===== src/rtl/cchw_pkg.sv =====
// Shared note-source types for the chromatic LED pipeline.
// The amplitude is a W.D unsigned fixed-point value with W=6, D=10.
package CCHW;

    localparam int AMP_W = 16;
    localparam int POS_W = 8;

    typedef struct packed {
        logic [AMP_W-1:0] amplitude;
        logic [POS_W-1:0] position;
        logic             valid;
    } Note;

endpackage


===== src/rtl/restoring_divider.sv =====
// Multi-cycle restoring divider that returns only the QW-bit quotient.
// Callers guarantee num < den * 2**QW, so only the low QW numerator bits need shifting.
module restoring_divider #(
    parameter int NUM_W = 22,
    parameter int DEN_W = 20,
    parameter int QW    = 6
) (
    input  logic             clk,
    input  logic             rst_n,
    input  logic             i_load,
    input  logic [NUM_W-1:0] i_num,
    input  logic [DEN_W-1:0] i_den,
    output logic             o_done,
    output logic [QW-1:0]    o_quot
);

    localparam int CW = (QW > 1) ? $clog2(QW) : 1;

    logic [DEN_W-1:0] r_rem;
    logic [DEN_W-1:0] r_den;
    logic [QW-1:0]    r_low;
    logic [QW-1:0]    r_q;
    logic [CW-1:0]    r_iter;
    logic             r_run;

    logic [DEN_W:0]   w_trial;
    logic             w_qbit;
    logic [DEN_W-1:0] w_rem_next;

    // A clear MSB in the trial means the shifted remainder covered the divisor.
    assign w_trial    = {r_rem, r_low[QW-1]} - {1'b0, r_den};
    assign w_qbit     = ~w_trial[DEN_W];
    assign w_rem_next = w_qbit ? w_trial[DEN_W-1:0] : {r_rem[DEN_W-2:0], r_low[QW-1]};

    // The final quotient bit is presented combinationally so the caller stores it on the last iteration edge.
    assign o_done = r_run && (r_iter == CW'(QW - 1));
    assign o_quot = {r_q[QW-2:0], w_qbit};

    always_ff @(posedge clk or negedge rst_n) begin
        if (!rst_n) begin
            r_rem  <= '0;
            r_den  <= '0;
            r_low  <= '0;
            r_q    <= '0;
            r_iter <= '0;
            r_run  <= 1'b0;
        end else if (i_load) begin
            // NOTE: non-blocking assignments keep every register reading pre-edge values, whatever the statement order.
            r_rem  <= DEN_W'(i_num[NUM_W-1:QW]);
            r_den  <= i_den;
            r_low  <= i_num[QW-1:0];
            r_q    <= '0;
            r_iter <= '0;
            r_run  <= 1'b1;
        end else if (r_run) begin
            r_rem  <= w_rem_next;
            r_low  <= r_low << 1;
            r_q    <= {r_q[QW-2:0], w_qbit};
            r_iter <= r_iter + CW'(1);
            if (o_done) begin
                r_run <= 1'b0;
            end
        end
    end

endmodule


===== src/rtl/led_count_allocator.sv =====
// Splits LEDS across BIN_QTY note bins in proportion to amplitude; the rounding
// remainder goes to the loudest bin so every published frame sums to exactly LEDS.
module led_count_allocator
    import CCHW::*;
#(
    parameter int W       = 6,
    parameter int D       = 10,
    parameter int LEDS    = 50,
    parameter int BIN_QTY = 12
) (
    input  logic                                 clk,
    input  logic                                 rst,
    input  Note [BIN_QTY-1:0]                    notes,
    input  logic                                 start,
    output logic [BIN_QTY-1:0][$clog2(LEDS)-1:0] LEDCounts,
    output logic                                 data_v,
    output logic                                 busy
);

    localparam int AW = W + D;
    localparam int QW = $clog2(LEDS);
    localparam int SW = AW + $clog2(BIN_QTY);
    localparam int NW = AW + QW;
    localparam int IW = $clog2(BIN_QTY + 1);

    localparam logic [IW-1:0] LAST_BIN = IW'(BIN_QTY - 1);
    localparam logic [IW-1:0] SUM_DONE = IW'(BIN_QTY);

    // A power-of-two LEDS would let a single bin's quotient reach 2**QW and overflow.
    if ((LEDS & (LEDS - 1)) == 0) begin : g_bad_leds
        $error("led_count_allocator: LEDS must not be a power of two");
    end
    if (AW != AMP_W) begin : g_bad_amp_width
        $error("led_count_allocator: W+D must match the Note amplitude width");
    end

    typedef enum logic [1:0] {
        S_IDLE,
        S_SUM,
        S_DIV,
        S_FIXUP
    } state_t;

    state_t                     r_state;
    state_t                     w_next_state;

    logic [BIN_QTY-1:0][AW-1:0] r_amp;
    logic [BIN_QTY-1:0][QW-1:0] r_cnt;
    logic [BIN_QTY-1:0][QW-1:0] w_final;
    logic [SW-1:0]              r_sum;
    logic [QW-1:0]              r_alloc;
    logic [IW-1:0]              r_idx;
    logic [IW-1:0]              r_max_idx;
    logic                       r_load_pend;

    logic [IW-1:0]              w_div_idx;
    logic [NW-1:0]              w_num;
    logic                       w_div_load;
    logic                       w_div_done;
    logic [QW-1:0]              w_quot;
    logic                       w_unused_position;

    always_comb begin
        w_unused_position = 1'b0;
        for (int i = 0; i < BIN_QTY; i++) begin
            w_unused_position = w_unused_position ^ (^notes[i].position);
        end
    end

    // Bin 0 is loaded on the SUM decision edge; later bins load the cycle after the previous store.
    assign w_div_idx  = (r_state == S_SUM) ? '0 : r_idx;
    assign w_num      = NW'(r_amp[w_div_idx]) * NW'(LEDS);
    assign w_div_load = ((r_state == S_SUM) && (r_idx == SUM_DONE) && (r_sum != '0))
                     || ((r_state == S_DIV) && r_load_pend);

    restoring_divider #(
        .NUM_W (NW),
        .DEN_W (SW),
        .QW    (QW)
    ) u_div (
        .clk    (clk),
        .rst_n  (rst),
        .i_load (w_div_load),
        .i_num  (w_num),
        .i_den  (r_sum),
        .o_done (w_div_done),
        .o_quot (w_quot)
    );

    always_ff @(posedge clk or negedge rst) begin
        if (!rst) begin
            r_state <= S_IDLE;
        end else begin
            r_state <= w_next_state;
        end
    end

    always_comb begin
        // NOTE: the default first means every path assigns, so no latch is inferred.
        w_next_state = r_state;
        unique case (r_state)
            S_IDLE:  if (start) w_next_state = S_SUM;
            S_SUM:   if (r_idx == SUM_DONE) w_next_state = (r_sum != '0) ? S_DIV : S_FIXUP;
            S_DIV:   if (w_div_done && (r_idx == LAST_BIN)) w_next_state = S_FIXUP;
            S_FIXUP: w_next_state = S_IDLE;
            default: w_next_state = S_IDLE;
        endcase
    end

    always_comb begin
        busy = (r_state != S_IDLE);
    end

    always_comb begin
        w_final = r_cnt;
        if (r_sum != '0) begin
            w_final[r_max_idx] = r_cnt[r_max_idx] + (QW'(LEDS) - r_alloc);
        end
    end

    always_ff @(posedge clk or negedge rst) begin
        if (!rst) begin
            // NOTE: the amplitude and count arrays are flops, not RAM, so they are cleared by reset like any other state.
            r_amp       <= '0;
            r_cnt       <= '0;
            r_sum       <= '0;
            r_alloc     <= '0;
            r_idx       <= '0;
            r_max_idx   <= '0;
            r_load_pend <= 1'b0;
            LEDCounts   <= '0;
            data_v      <= 1'b0;
        end else begin
            data_v      <= 1'b0;
            r_load_pend <= 1'b0;
            unique case (r_state)
                S_IDLE: begin
                    if (start) begin
                        for (int i = 0; i < BIN_QTY; i++) begin
                            r_amp[i] <= notes[i].valid ? notes[i].amplitude : '0;
                        end
                        r_cnt     <= '0;
                        r_sum     <= '0;
                        r_alloc   <= '0;
                        r_idx     <= '0;
                        r_max_idx <= '0;
                    end
                end
                S_SUM: begin
                    if (r_idx != SUM_DONE) begin
                        r_sum <= r_sum + SW'(r_amp[r_idx]);
                        // Strict compare keeps the lowest index on ties.
                        if (r_amp[r_idx] > r_amp[r_max_idx]) begin
                            r_max_idx <= r_idx;
                        end
                        r_idx <= r_idx + IW'(1);
                    end else begin
                        r_idx <= '0;
                    end
                end
                S_DIV: begin
                    if (w_div_done) begin
                        r_cnt[r_idx] <= w_quot;
                        r_alloc      <= r_alloc + w_quot;
                        if (r_idx != LAST_BIN) begin
                            r_idx       <= r_idx + IW'(1);
                            r_load_pend <= 1'b1;
                        end
                    end
                end
                S_FIXUP: begin
                    LEDCounts <= w_final;
                    data_v    <= 1'b1;
                end
                default: ;
            endcase
        end
    end

endmodule


===== config.mk =====
export PLATFORM = asap7
export DESIGN_NAME = led_count_allocator
export DESIGN_NICKNAME = d
export VERILOG_FILES = /design/src/rtl/cchw_pkg.sv /design/src/rtl/restoring_divider.sv /design/src/rtl/led_count_allocator.sv
export SDC_FILE = /design/constraint.sdc
export NUM_CORES = 1
export LEC_CHECK = 0
export ABC_AREA = 1
export BUFFER_PORTS_ARGS = -buffer_cell BUFx4_ASAP7_75t_R
export CAP_MARGIN = 20
export CORE_ASPECT_RATIO = 1.25
export CORE_MARGIN = 1
export CORE_UTILIZATION = 55
export CORNER = WC
export CTS_CLUSTER_SIZE = 25
export DETAILED_ROUTE_END_ITERATION = 8
export GPL_ROUTABILITY_DRIVEN = 1
export PLACE_DENSITY = 0.85
export SYNTH_ARGS = -nofsm -noshare
export SYNTH_HDL_FRONTEND = slang
export SYNTH_SLANG_ARGS = --single-unit
export TNS_END_PERCENT = 20

===== constraint.sdc =====
# times in ps, capacitances in fF
create_clock -name clk -period 2230 [get_ports clk]
set_input_delay 223 -clock clk [delete_from_list [all_inputs] [get_ports clk]]
set_output_delay 223 -clock clk [all_outputs]
set_load 3 [all_outputs]

; ---- Yosys cells after proc, flatten, opt, wreduce, memory -nomap -nowiden
; Index checks and enable logic that the tools add are counted.
[totals]
register_bits = 429
input_bits = 303
out_inout_bits = 74
elab_cells = 166
[classes]
n_addsub = 7
n_mul = 1
magnitude_cmp = 6
n_eq_ne = 15
mux = 66
bitwise_logic = 1
n_reduce_logical = 21
[ops]
columns = operator, n
row1 = $mux W16, 15
row2 = $mux W72, 3
row3 = $bmux W16 S4, 3
row4 = $bwmux W72, 2
row5 = $pmux W72 S2, 1
row6 = $mux W20, 5
row7 = $demux W6 S4, 2
row8 = $mux W6, 7
row9 = $pmux W20 S2, 1
row10 = $mux W4, 7
row11 = $bmux W6 S4, 1
row12 = $mul A16 B5 Y21 const B, 1
row13 = $sub A21 B20 Y21, 1
row14 = $add A20 B16 Y20, 1
row15 = $reduce_bool A20 Y1, 1
row16 = $gt A16 B16 Y1, 1
row17 = $lt A4 B5 Y1 const B, 3
row18 = $add A6 B6 Y6, 2
row19 = $pmux W4 S3, 1
row20 = $pmux W6 S2, 1
row21 = $mux W5, 2
row22 = $ne A2 B1 Y1 const B, 5
row23 = $reduce_and A3 Y1, 3
row24 = $eq A4 B4 Y1 const B, 2
row25 = 22 further kinds, 46

; ---- Depth between registers and ports, before layout
; Gate-level depths: netlist of run 1.
[logic_depth]
depth_word = 7
mapped_depth = 26
mapped_depth_nobuf = 22

; ---- By module
; Synthesis of run 1 repeated with hierarchy kept, for this count alone.
[unflattened]
cells_unflattened = 4011
hier_area_um2 = 495.385
[modules_own_cells]
columns = module, instances, cells_each, area_each_um2, seq_area_each_um2
row1 = led_count_allocator, 1, 3490, 427.821, 141.776
row2 = restoring_divider, 1, 521, 67.564, 20.849

; ---- Worst setup path before layout of run 1
; Ideal clock, no wire load.
[synth_path]
path_kind = register to register
start = register r_state[1]
end = register u_div.r_rem[6]
setup_time_ps = 41.1
arrival_ps = 956.5
required_time_ps = 2188.9
path_slack_ps = 1232.3
path_stages_with_launch = 22
path_buffers = 3
synth_period_minus_slack_ps = 997.7
cell_sequence = DFFASRHQNx1 > INVx2 > BUFx6f > OAI21x1 > BUFx3 > BUFx2 > OAI21x1 > AOI21x1 > NOR2x1 > OAI21x1 > NAND2x1 > XOR2x2 > XOR2x2 > FAx1 > FAx1 > INVx1 > NAND2x1 > AOI21x1 > AOI21x1 > AOI21x1 > OAI21x1 > AOI22x1
[synth_between]
elab_chain_cells = 6
elab_cells_between_ends = 12
classes_between = mul: 1 / eq/ne: 2 / mux: 4 / reduce/logical: 5
[synth_rtl]
columns = element, line
row1 = start: declaration, led_count_allocator.sv:44  ; state_t r_state;
row2 = start signal: assignment, led_count_allocator.sv:94  ; r_state <= w_next_state;
row3 = $eq A2 B1 Y1, "led_count_allocator.sv:71, led_count_allocator.sv:73"
row4 = $mux W4, led_count_allocator.sv:71  ; assign w_div_idx = (r_state == S_SUM) ? '0 : r_idx;
row5 = $bmux W16 S4, led_count_allocator.sv:72  ; assign w_num = NW'(r_amp[w_div_idx]) * NW'(LEDS);
row6 = $mux W16 (implied by the code), led_count_allocator.sv:72
row7 = $mul A16 B5 Y21, led_count_allocator.sv:72
row8 = $mux W20, restoring_divider.sv:47  ; end else if (i_load) begin
row9 = end signal: assignment, restoring_divider.sv:49  ; r_rem <= DEN_W'(i_num[NUM_W-1:QW]);
row10 = end signal: assignment, restoring_divider.sv:56  ; r_rem <= w_rem_next;
row11 = end: declaration, restoring_divider.sv:19  ; logic [DEN_W-1:0] r_rem;
; Several ways; a longest one is shown, not always the timed one. The select of a mux whose other input is x is not followed.
; A chain may end at the register's enable or synchronous reset.

; ---- Worst setup path after layout of run 1
[layout_path]
start = register r_state[1]
end = register u_div.r_rem[14]
; Same word-level chain as after synthesis.

==> summary.md, run 1 <==
| Metric | Value |
|---|---|
| Crit. End Element | `flop` |
| Final nets | `4615` |
| Commonest non-fill, non-tap cells in the layout | `AO21x1 (563), INVx1 (535), DFFASRHQNx1 (428), TIEHIx1 (428), NAND2x1 (364)` |
| Worst-path clk slew | `27 ps` |
| Slew HR | `0.862%` |
| PostCTS Resize Cnt | `0` |
| Bufs and invs on worst path | `4` |
| Post-synthesis cell count | `3759` |
| Crit Path Max Fanout | `39` |
| Adder-Cell Fraction of Synth Area | `0.662%` |
| Switching pwr | `92.7 µW` |
| Sequential area share after synthesis | `34.7%` |
| Flops & latches, synth | `428` |
| Clk_skew | `22.3 ps` |
| Die area | `971 µm²` |
| Crit path DAT | `1494 ps` |
| Total gr overflow | `0` |
| Hold EP | `LEDCounts[63]` |
| Number of post-CTS setup repair buffers | `0` |
| Area delta synth->final | `11.4%` |
| Post-layout util | `61.7%` |
| Pint | `198 µW` |
| Total GRT Usage | `14.9%` |
| Diodes inserted | `0` |
| Synth Warn # | `1` |
| Wire per inst | `2.67 µm` |
| TritonCTS Buffers | `24` |
| Synth async-reset ratio | `100%` |
| Sw Share | `31.2%` |
| Fin. Hold Viols | `0` |
| Post-synth cell types | `39` |
| Avg Cell Area, Syn | `0.124 µm²` |
| Die width | `28.1 µm` |
| Vias in the first global route | `32900` |
| Worst flop-to-flop path endpoint | `u_div.r_rem[14]` |
| CP delay by family, top | `compound AO/OA/AOI/OAI gates` |
| Register area | `162 µm²` |
| H-tree depth | `1` |
| Status | `finished clean` |
| HPWL Detailed | `9380 µm` |
| Static Leak | `6090 nW` |
| Area of the multi-input gates | `263 µm²` |
| WHS Path Cells | `1` |
| Combinational share of power | `17.1%` |
| First-pass GRT wire length | `18400 µm` |
| R2R setup slack | `838 ps` |
| Fraction of power consumed by sequential logic | `37.6%` |
| CP Launch Type | `flop` |
| DR DRC count | `0` |
| PD cells | `571 nW/µm²` |
| Commonest non-fill, non-tap cell in the layout | `AO21x1` |
| Initial Utilization | `55.4%` |
| CP Class | `flop to flop` |
| CTS root buf | `BUFx8` |
| Max-cap viol count | `0` |
| Crit-path cells | `INVx2 -> OAI21x1 -> BUFx5 -> NOR2x1 -> OAI21x1 -> AOI21x1 -> AOI21x1 -> INVx2 -> XOR2x2 -> FAx1 -> FAx1 -> INVx1 -> NAND2x1 -> AOI21x1 -> AOI21x1 -> OAI21x1 -> AOI21x1 -> NAND2x1 -> AOI21x1` |
| Routed wl M3 | `6350 µm` |
| Compound-cell area share of the yosys netlist | `30.8%` |
| Die Y | `34.6 µm` |
| FF-to-FF Start | `r_state[1]` |
| RSZ-0062 raised after global routing | `no` |
| Floorplan core area | `843 µm²` |
| Final setup viols | `0` |
| Share of layout cells above drive strength 1 | `16.6%` |
| Final Max Tran Viols | `0` |
| Final Cycle Share | `62.4%` |
| Clock Path Buffers | `3` |
| Worst path most repeated cell | `AOI21x1` |
| First-pass iteration count of the detailed router | `4` |
| CP required | `2332 ps` |
| Post-Route WL | `12400 µm` |
| Clock Sinks | `428` |
| DR vias/cell | `8.03` |
| Hold_buf cts | `0` |
| Hold WC Path Type | `flop to flop` |
| Vias | `37100` |
| Post-synth top flop | `DFFASRHQNx1` |
| Reg2Reg Depth | `19` |
| FMAX | `718 MHz` |
| Worst-margin pin slew | `317 ps` |
| Ports | `377` |
| M4 wire len | `1800 µm` |
| Largest family of logic cells by synthesized area | `compound AO/OA/AOI/OAI gates` |
| Largest net degree at the start of global routing | `93` |
| CP max-delay cell | `DFFASRHQNx1` |
| VDD IR max | `522 µV` |
| Hold Startpoint | `LEDCounts[63]` |
| Crit path time final | `1392 ps` |
| RePlAce Congestion | `0.656` |
| CTS tree | `built` |
| Number of cell rows | `120` |
| Wire length on M2 | `3390 µm` |
| Post-synthesis xor/xnor area fraction | `3.78%` |
| CP max stage delay | `176 ps` |
| ANT nets after route | `0` |
| Clk Latency, worst-skew pair | `149 ps` |
| Filler cells | `4288` |
| Buffers on Ports | `280` |
| Setup TNS | `0 ps` |
| Clk pwr share | `45.3%` |
| Area share of and/or/nand/nor cells after synthesis | `21.0%` |
| Number of DRC markers in iteration 0 | `931` |
| Synth Cell Area | `467 µm²` |
power by group through the flow:
stage	registers [mW]	clock network, mW	logic (mW)
after floorplan	0.114	0	0.0346
after global placement	0.114	0	0.0496
after detailed placement	0.114	0	0.0501
after CTS	0.112	0.134	0.0502
after global routing	0.112	0.139	0.0530
final	0.112	0.135	0.0508
cell usage after synthesis, types with 27 or more instances:
master	instances	share of area, %
AO21x1	564	11
INVx1	538	5.0
DFFASRHQNx1	428	35
NAND2x1	364	6.8
NOR2x1	263	4.9
OAI21x1	245	6.1
AND3x1	238	4.5
BUFx2	211	3.3
AOI21x1	182	4.5
AO22x1	125	3.5
AND2x2	98	1.8
XOR2x2	76	2.6
OA21x2	63	1.4
AO221x1	62	1.9
OR3x1	38	0.71
XNOR2x2	34	1.2
NAND3x1	30	1.0
OA211x2	27	0.67
how the worst max path moves through the flow:
stage          startpoint              end  slack (ps)  depth (start not counted)
6_report       r_state[1]  u_div.r_rem[14]         838                         19
5_1_grt        r_state[1]  u_div.r_rem[14]         806                         19
4_1_cts        r_state[1]  u_div.r_rem[14]         873                         19
3_5_place_dp   r_state[1]  u_div.r_rem[14]         885                         19
3_3_place_gp   r_state[1]  u_div.r_rem[14]         897                         19
2_1_floorplan  r_state[1]   u_div.r_rem[6]        1232                         21
layer usage:
| layer | vias up | track usage [%] | share of wire, % |
|---|---|---|---|
| M1 | 13200 | - | - |
| M2 | 20000 | 31.0 | 27 |
| M3 | 3445 | 32.6 | 51 |
| M4 | 452 | 3.28 | 15 |
| M5 | 16 | 5.37 | 6.3 |
| M6 | 6 | 0.0253 | 0.089 |
| M7 | - | 0.286 | 0.22 |
logic make-up (layout without fill, tap and decap cells):
kind of cell,count (synthesis),in the layout
other,1,428
AO/OA/AOI/OAI,1334,1334
flip-flops,428,428
XOR/XNOR,110,110
buffers and inverters,787,920
AND/OR/NAND/NOR,1081,1081
adder cells (fa/ha/maj),18,18
per-stage QoR:
step	power, mW	setup WS (ps)	cells	cell area [µm²]	hold WS (ps)
after CTS	0.296	873	4620	520	81.9
after global routing	0.304	806	4620	520	83.6
after global placement	0.164	897	4577	510	81.6
after floorplan	0.148	1232	4186	486	78.7
final	0.297	838	4620	520	81.1
after detailed placement	0.164	885	4577	510	82.2
final cells by class:
type                    count  share of cell area [%]
repair buffers            327                    6.35
multi-input cells        2543                    50.5
clock buffers              39                    1.83
flip-flops and latches    428                    31.2
clock inverters             4                   0.179
inverters                 550                    4.68
tie cells                 428                    3.60
well taps                 301                    1.69
sequential cells by signal (all words and copies together), names as in the netlist:
register,count
LEDCounts,72
u_div.r_iter,3
u_div.r_q,5
u_div.r_rem,20
data_v,1
r_sum,20
r_cnt,72
r_state,2
r_amp,192
r_load_pend,1
u_div.r_low,5
r_alloc,6
u_div.r_run,1
r_max_idx,4
r_idx,4
u_div.r_den,20
Power figures use the tool's default switching activity.
==> inputs of run 2 (changes only) <==
clock period = 1420 ps   (was 2230 ps; I/O delays follow)
==> run 2 against run 1 <==
Critical path depth increased by 2. Die area unchanged. First-iteration DRC count increased by 11%. Combinational power increased by 52%. Clock power increased by 51%. Critical path type unchanged. Critical endpoint unchanged. Largest cell class unchanged.
==> summary.md, run 2 (synthesis gave the netlist of run 1 again) <==
| Metric | Value |
|---|---|
| Final Max Tran Viols | `0 (unchanged)` |
| PD cells | `874 nW/µm² (+53%)` |
| Max-cap viol count | `0 (unchanged)` |
| Final worst slack | `197 ps (-641 ps)` |
| Crit path DAT | `1325 ps (-168 ps)` |
| Worst-path clk slew | `27 ps (about the same)` |
| Clock Path Buffers | `3 (unchanged)` |
| TritonCTS Buffers | `24 (unchanged)` |
| Switching pwr | `145 µW (+56%)` |
| Hold WC Path Type | `input port to async pin` |
| Clk Latency, worst-skew pair | `151 ps (+2 ps)` |
| Crit path time final | `1223 ps (-169 ps)` |
| Number of DRC markers in iteration 0 | `1036 (+11%)` |
| Status | `finished clean` |
| Total gr overflow | `0 (unchanged)` |
| Area delta synth->final | `11.5%` |
| Number of cell rows | `120 (unchanged)` |
| Die Y | `34.6 µm (unchanged)` |
| Combinational share of power | `16.9% (-0.2 points)` |
| Setup TNS | `0 ps (unchanged)` |
| VDD IR max | `731 µV (+40%)` |
| Regs by FF count | `r_amp: 192 flops, LEDCounts: 72 flops, r_cnt: 72 flops` |
| Pre-CTS setup slack | `235 ps (-651 ps)` |
| CP required | `1523 ps (-809 ps)` |
| Ports | `377 (unchanged)` |
| Share of layout cells above drive strength 1 | `16.9% (+0.37 points)` |
| Vias in the first global route | `32900 (+0.012%)` |
| First-pass iteration count of the detailed router | `4 (unchanged)` |
| Clock Sinks | `428 (unchanged)` |
| RSZ-0062 raised after global routing | `no` |
| First-pass GRT wire length | `18400 µm (+0.17%)` |
| ANT nets after route | `0 (unchanged)` |
| Number of post-CTS setup repair buffers | `0 (unchanged)` |
| PostCTS Resize Cnt | `0 (unchanged)` |
| Total GRT Usage | `14.9% (+0.027 points)` |
| Post-Route WL | `12400 µm (+0.42%)` |
| Floorplan core area | `843 µm² (unchanged)` |
| Placed Area | `511 µm² (+0.25%)` |
| Slew HR | `13.4% (+13 points)` |
| Fraction of power consumed by sequential logic | `38.4% (+0.8 points)` |
| Placed insts | `4595 (+0.39%)` |
| Worst-margin pin slew | `277 ps (-40.2 ps)` |
| Area of the multi-input gates | `263 µm² (unchanged)` |
| Reg2Reg Depth | `21 (+2)` |
| Diodes inserted | `0 (unchanged)` |
| FF-to-FF Start | `r_state[0]` |
| Post-layout util | `61.8% (+0.079 points)` |
| Vias | `37100 (-0.10%)` |
| CTS tree | `built` |
| Static Leak | `6120 nW (+0.38%)` |
| Initial Utilization | `55.4% (unchanged)` |
| Clk pwr share | `44.7% (-0.6 points)` |
| HPWL Detailed | `9540 µm (+1.8%)` |
| Final Cycle Share | `86.1% (+24 points)` |
| H-tree depth | `1 (unchanged)` |
| Final setup viols | `0 (unchanged)` |
| Commonest non-fill, non-tap cell in the layout | `AO21x1` |
| RePlAce Congestion | `0.655 (-0.20%)` |
| Buffers on Ports | `280 (unchanged)` |
| Final Instance Area | `521 µm² (+0.13%)` |
| Crit. End Element | `flop` |
| Clk_skew | `23.4 ps (+1.14 ps)` |
| CP Class | `flop to flop` |
| Register area | `162 µm² (unchanged)` |
| FMAX | `818 MHz (+14%)` |
| Hold Slack | `29.2 ps (-52.0 ps)` |
| Pint | `305 µW (+54%)` |
| Max reg flops | `192 (unchanged)` |
| R2R setup slack | `197 ps (-641 ps)` |
| Crit Path Max Fanout | `42 (+7.7%)` |
| Final Power | `455 µW (+53%)` |
| Wire per inst | `2.67 µm (about the same)` |
| CP Launch Type | `flop` |
| Filler cells | `4314 (+0.61%)` |
| Fin. Hold Viols | `0 (unchanged)` |
| Die width | `28.1 µm (unchanged)` |
| Die area | `971 µm² (unchanged)` |
| DR vias/cell | `7.99 (-0.51%)` |
| Worst flop-to-flop path endpoint | `u_div.r_rem[14]` |
| DR DRC count | `0 (unchanged)` |
| Largest net degree at the start of global routing | `86 (-7.5%)` |
| Commonest non-fill, non-tap cells in the layout | `AO21x1 (563), INVx1 (535), DFFASRHQNx1 (428), TIEHIx1 (428), NAND2x1 (364)` |
| Final nets | `4634 (+0.41%)` |
| Non-Filler Instances | `4639 (+0.41%)` |
| Largest register by flop count | `r_amp` |
| Sw Share | `31.8% (+0.57 points)` |
| CTS root buf | `BUFx8` |
==> run 2: timing repair <==
action,4_1_cts,5_1_grt
hold buffers,0,1
setup endpoints to repair,0,0
hold endpoints to repair,0,2
==> run 2: how the worst max path moves through the flow <==
stage	depth (start not counted)	end	start
finish	21	u_div.r_rem[14]	r_state[0]
global route	20	u_div.r_rem[14]	r_state[0]
CTS	20	u_div.r_rem[14]	r_state[0]
global placement	21	u_div.r_rem[14]	r_state[0]
detailed placement	20	u_div.r_rem[14]	r_state[0]
floorplan	21	u_div.r_rem[6]	r_state[1]
==> run 2: area by class of cell <==
| cell class | instances | area share, % |
|---|---|---|
| clock buffers | 37 | 1.72 |
| clock inverters | 6 | 0.160 |
| inverters | 550 | 4.68 |
| multi-input cells | 2543 | 50.4 |
| flip-flops and latches | 428 | 31.1 |
| well taps | 301 | 1.68 |
| tie cells | 428 | 3.59 |
| repair buffers | 346 | 6.60 |
==> run 2: power by group through the flow <==
| stage | logic, mW | clock network [mW] | registers (mW) |
|---|---|---|---|
| finish | 0.0770 | 0.204 | 0.175 |
| global route | 0.0804 | 0.211 | 0.175 |
| CTS | 0.0760 | 0.203 | 0.175 |
| detailed placement | 0.0759 | 0 | 0.179 |
| global placement | 0.0750 | 0 | 0.179 |
| floorplan | 0.0516 | 0 | 0.178 |
==> run 2: per-layer routing <==
metal  part of all wire (%)  routed length [µm]  GRT usage [%]
M2                       27                3390           30.9
M4                       14                1780           3.26
M3                       51                6380           32.6
M7                     0.24                  30          0.309
M6                    0.056                   7         0.0190
M5                      6.6                 815           5.71
==> run 2: critical path, stage by stage, from the launching register on <==
cell and delay [ps]:
DFFASRHQNx1 154, OAI21x1 123, BUFx6f 101, BUFx2 101, NAND2x1 25, AO21x1 40
AOI21x1 30, INVx1 28, OAI21x1 85, INVx1 93, NAND2x1 57, NAND2x1 22
XOR2x2 47, XOR2x2 62, NAND2x1 24, NOR2x1 32, INVx1 21, NOR2x1 22
OAI21x1 22, NAND3x1 24, NAND2x1 22, AOI21x1 19
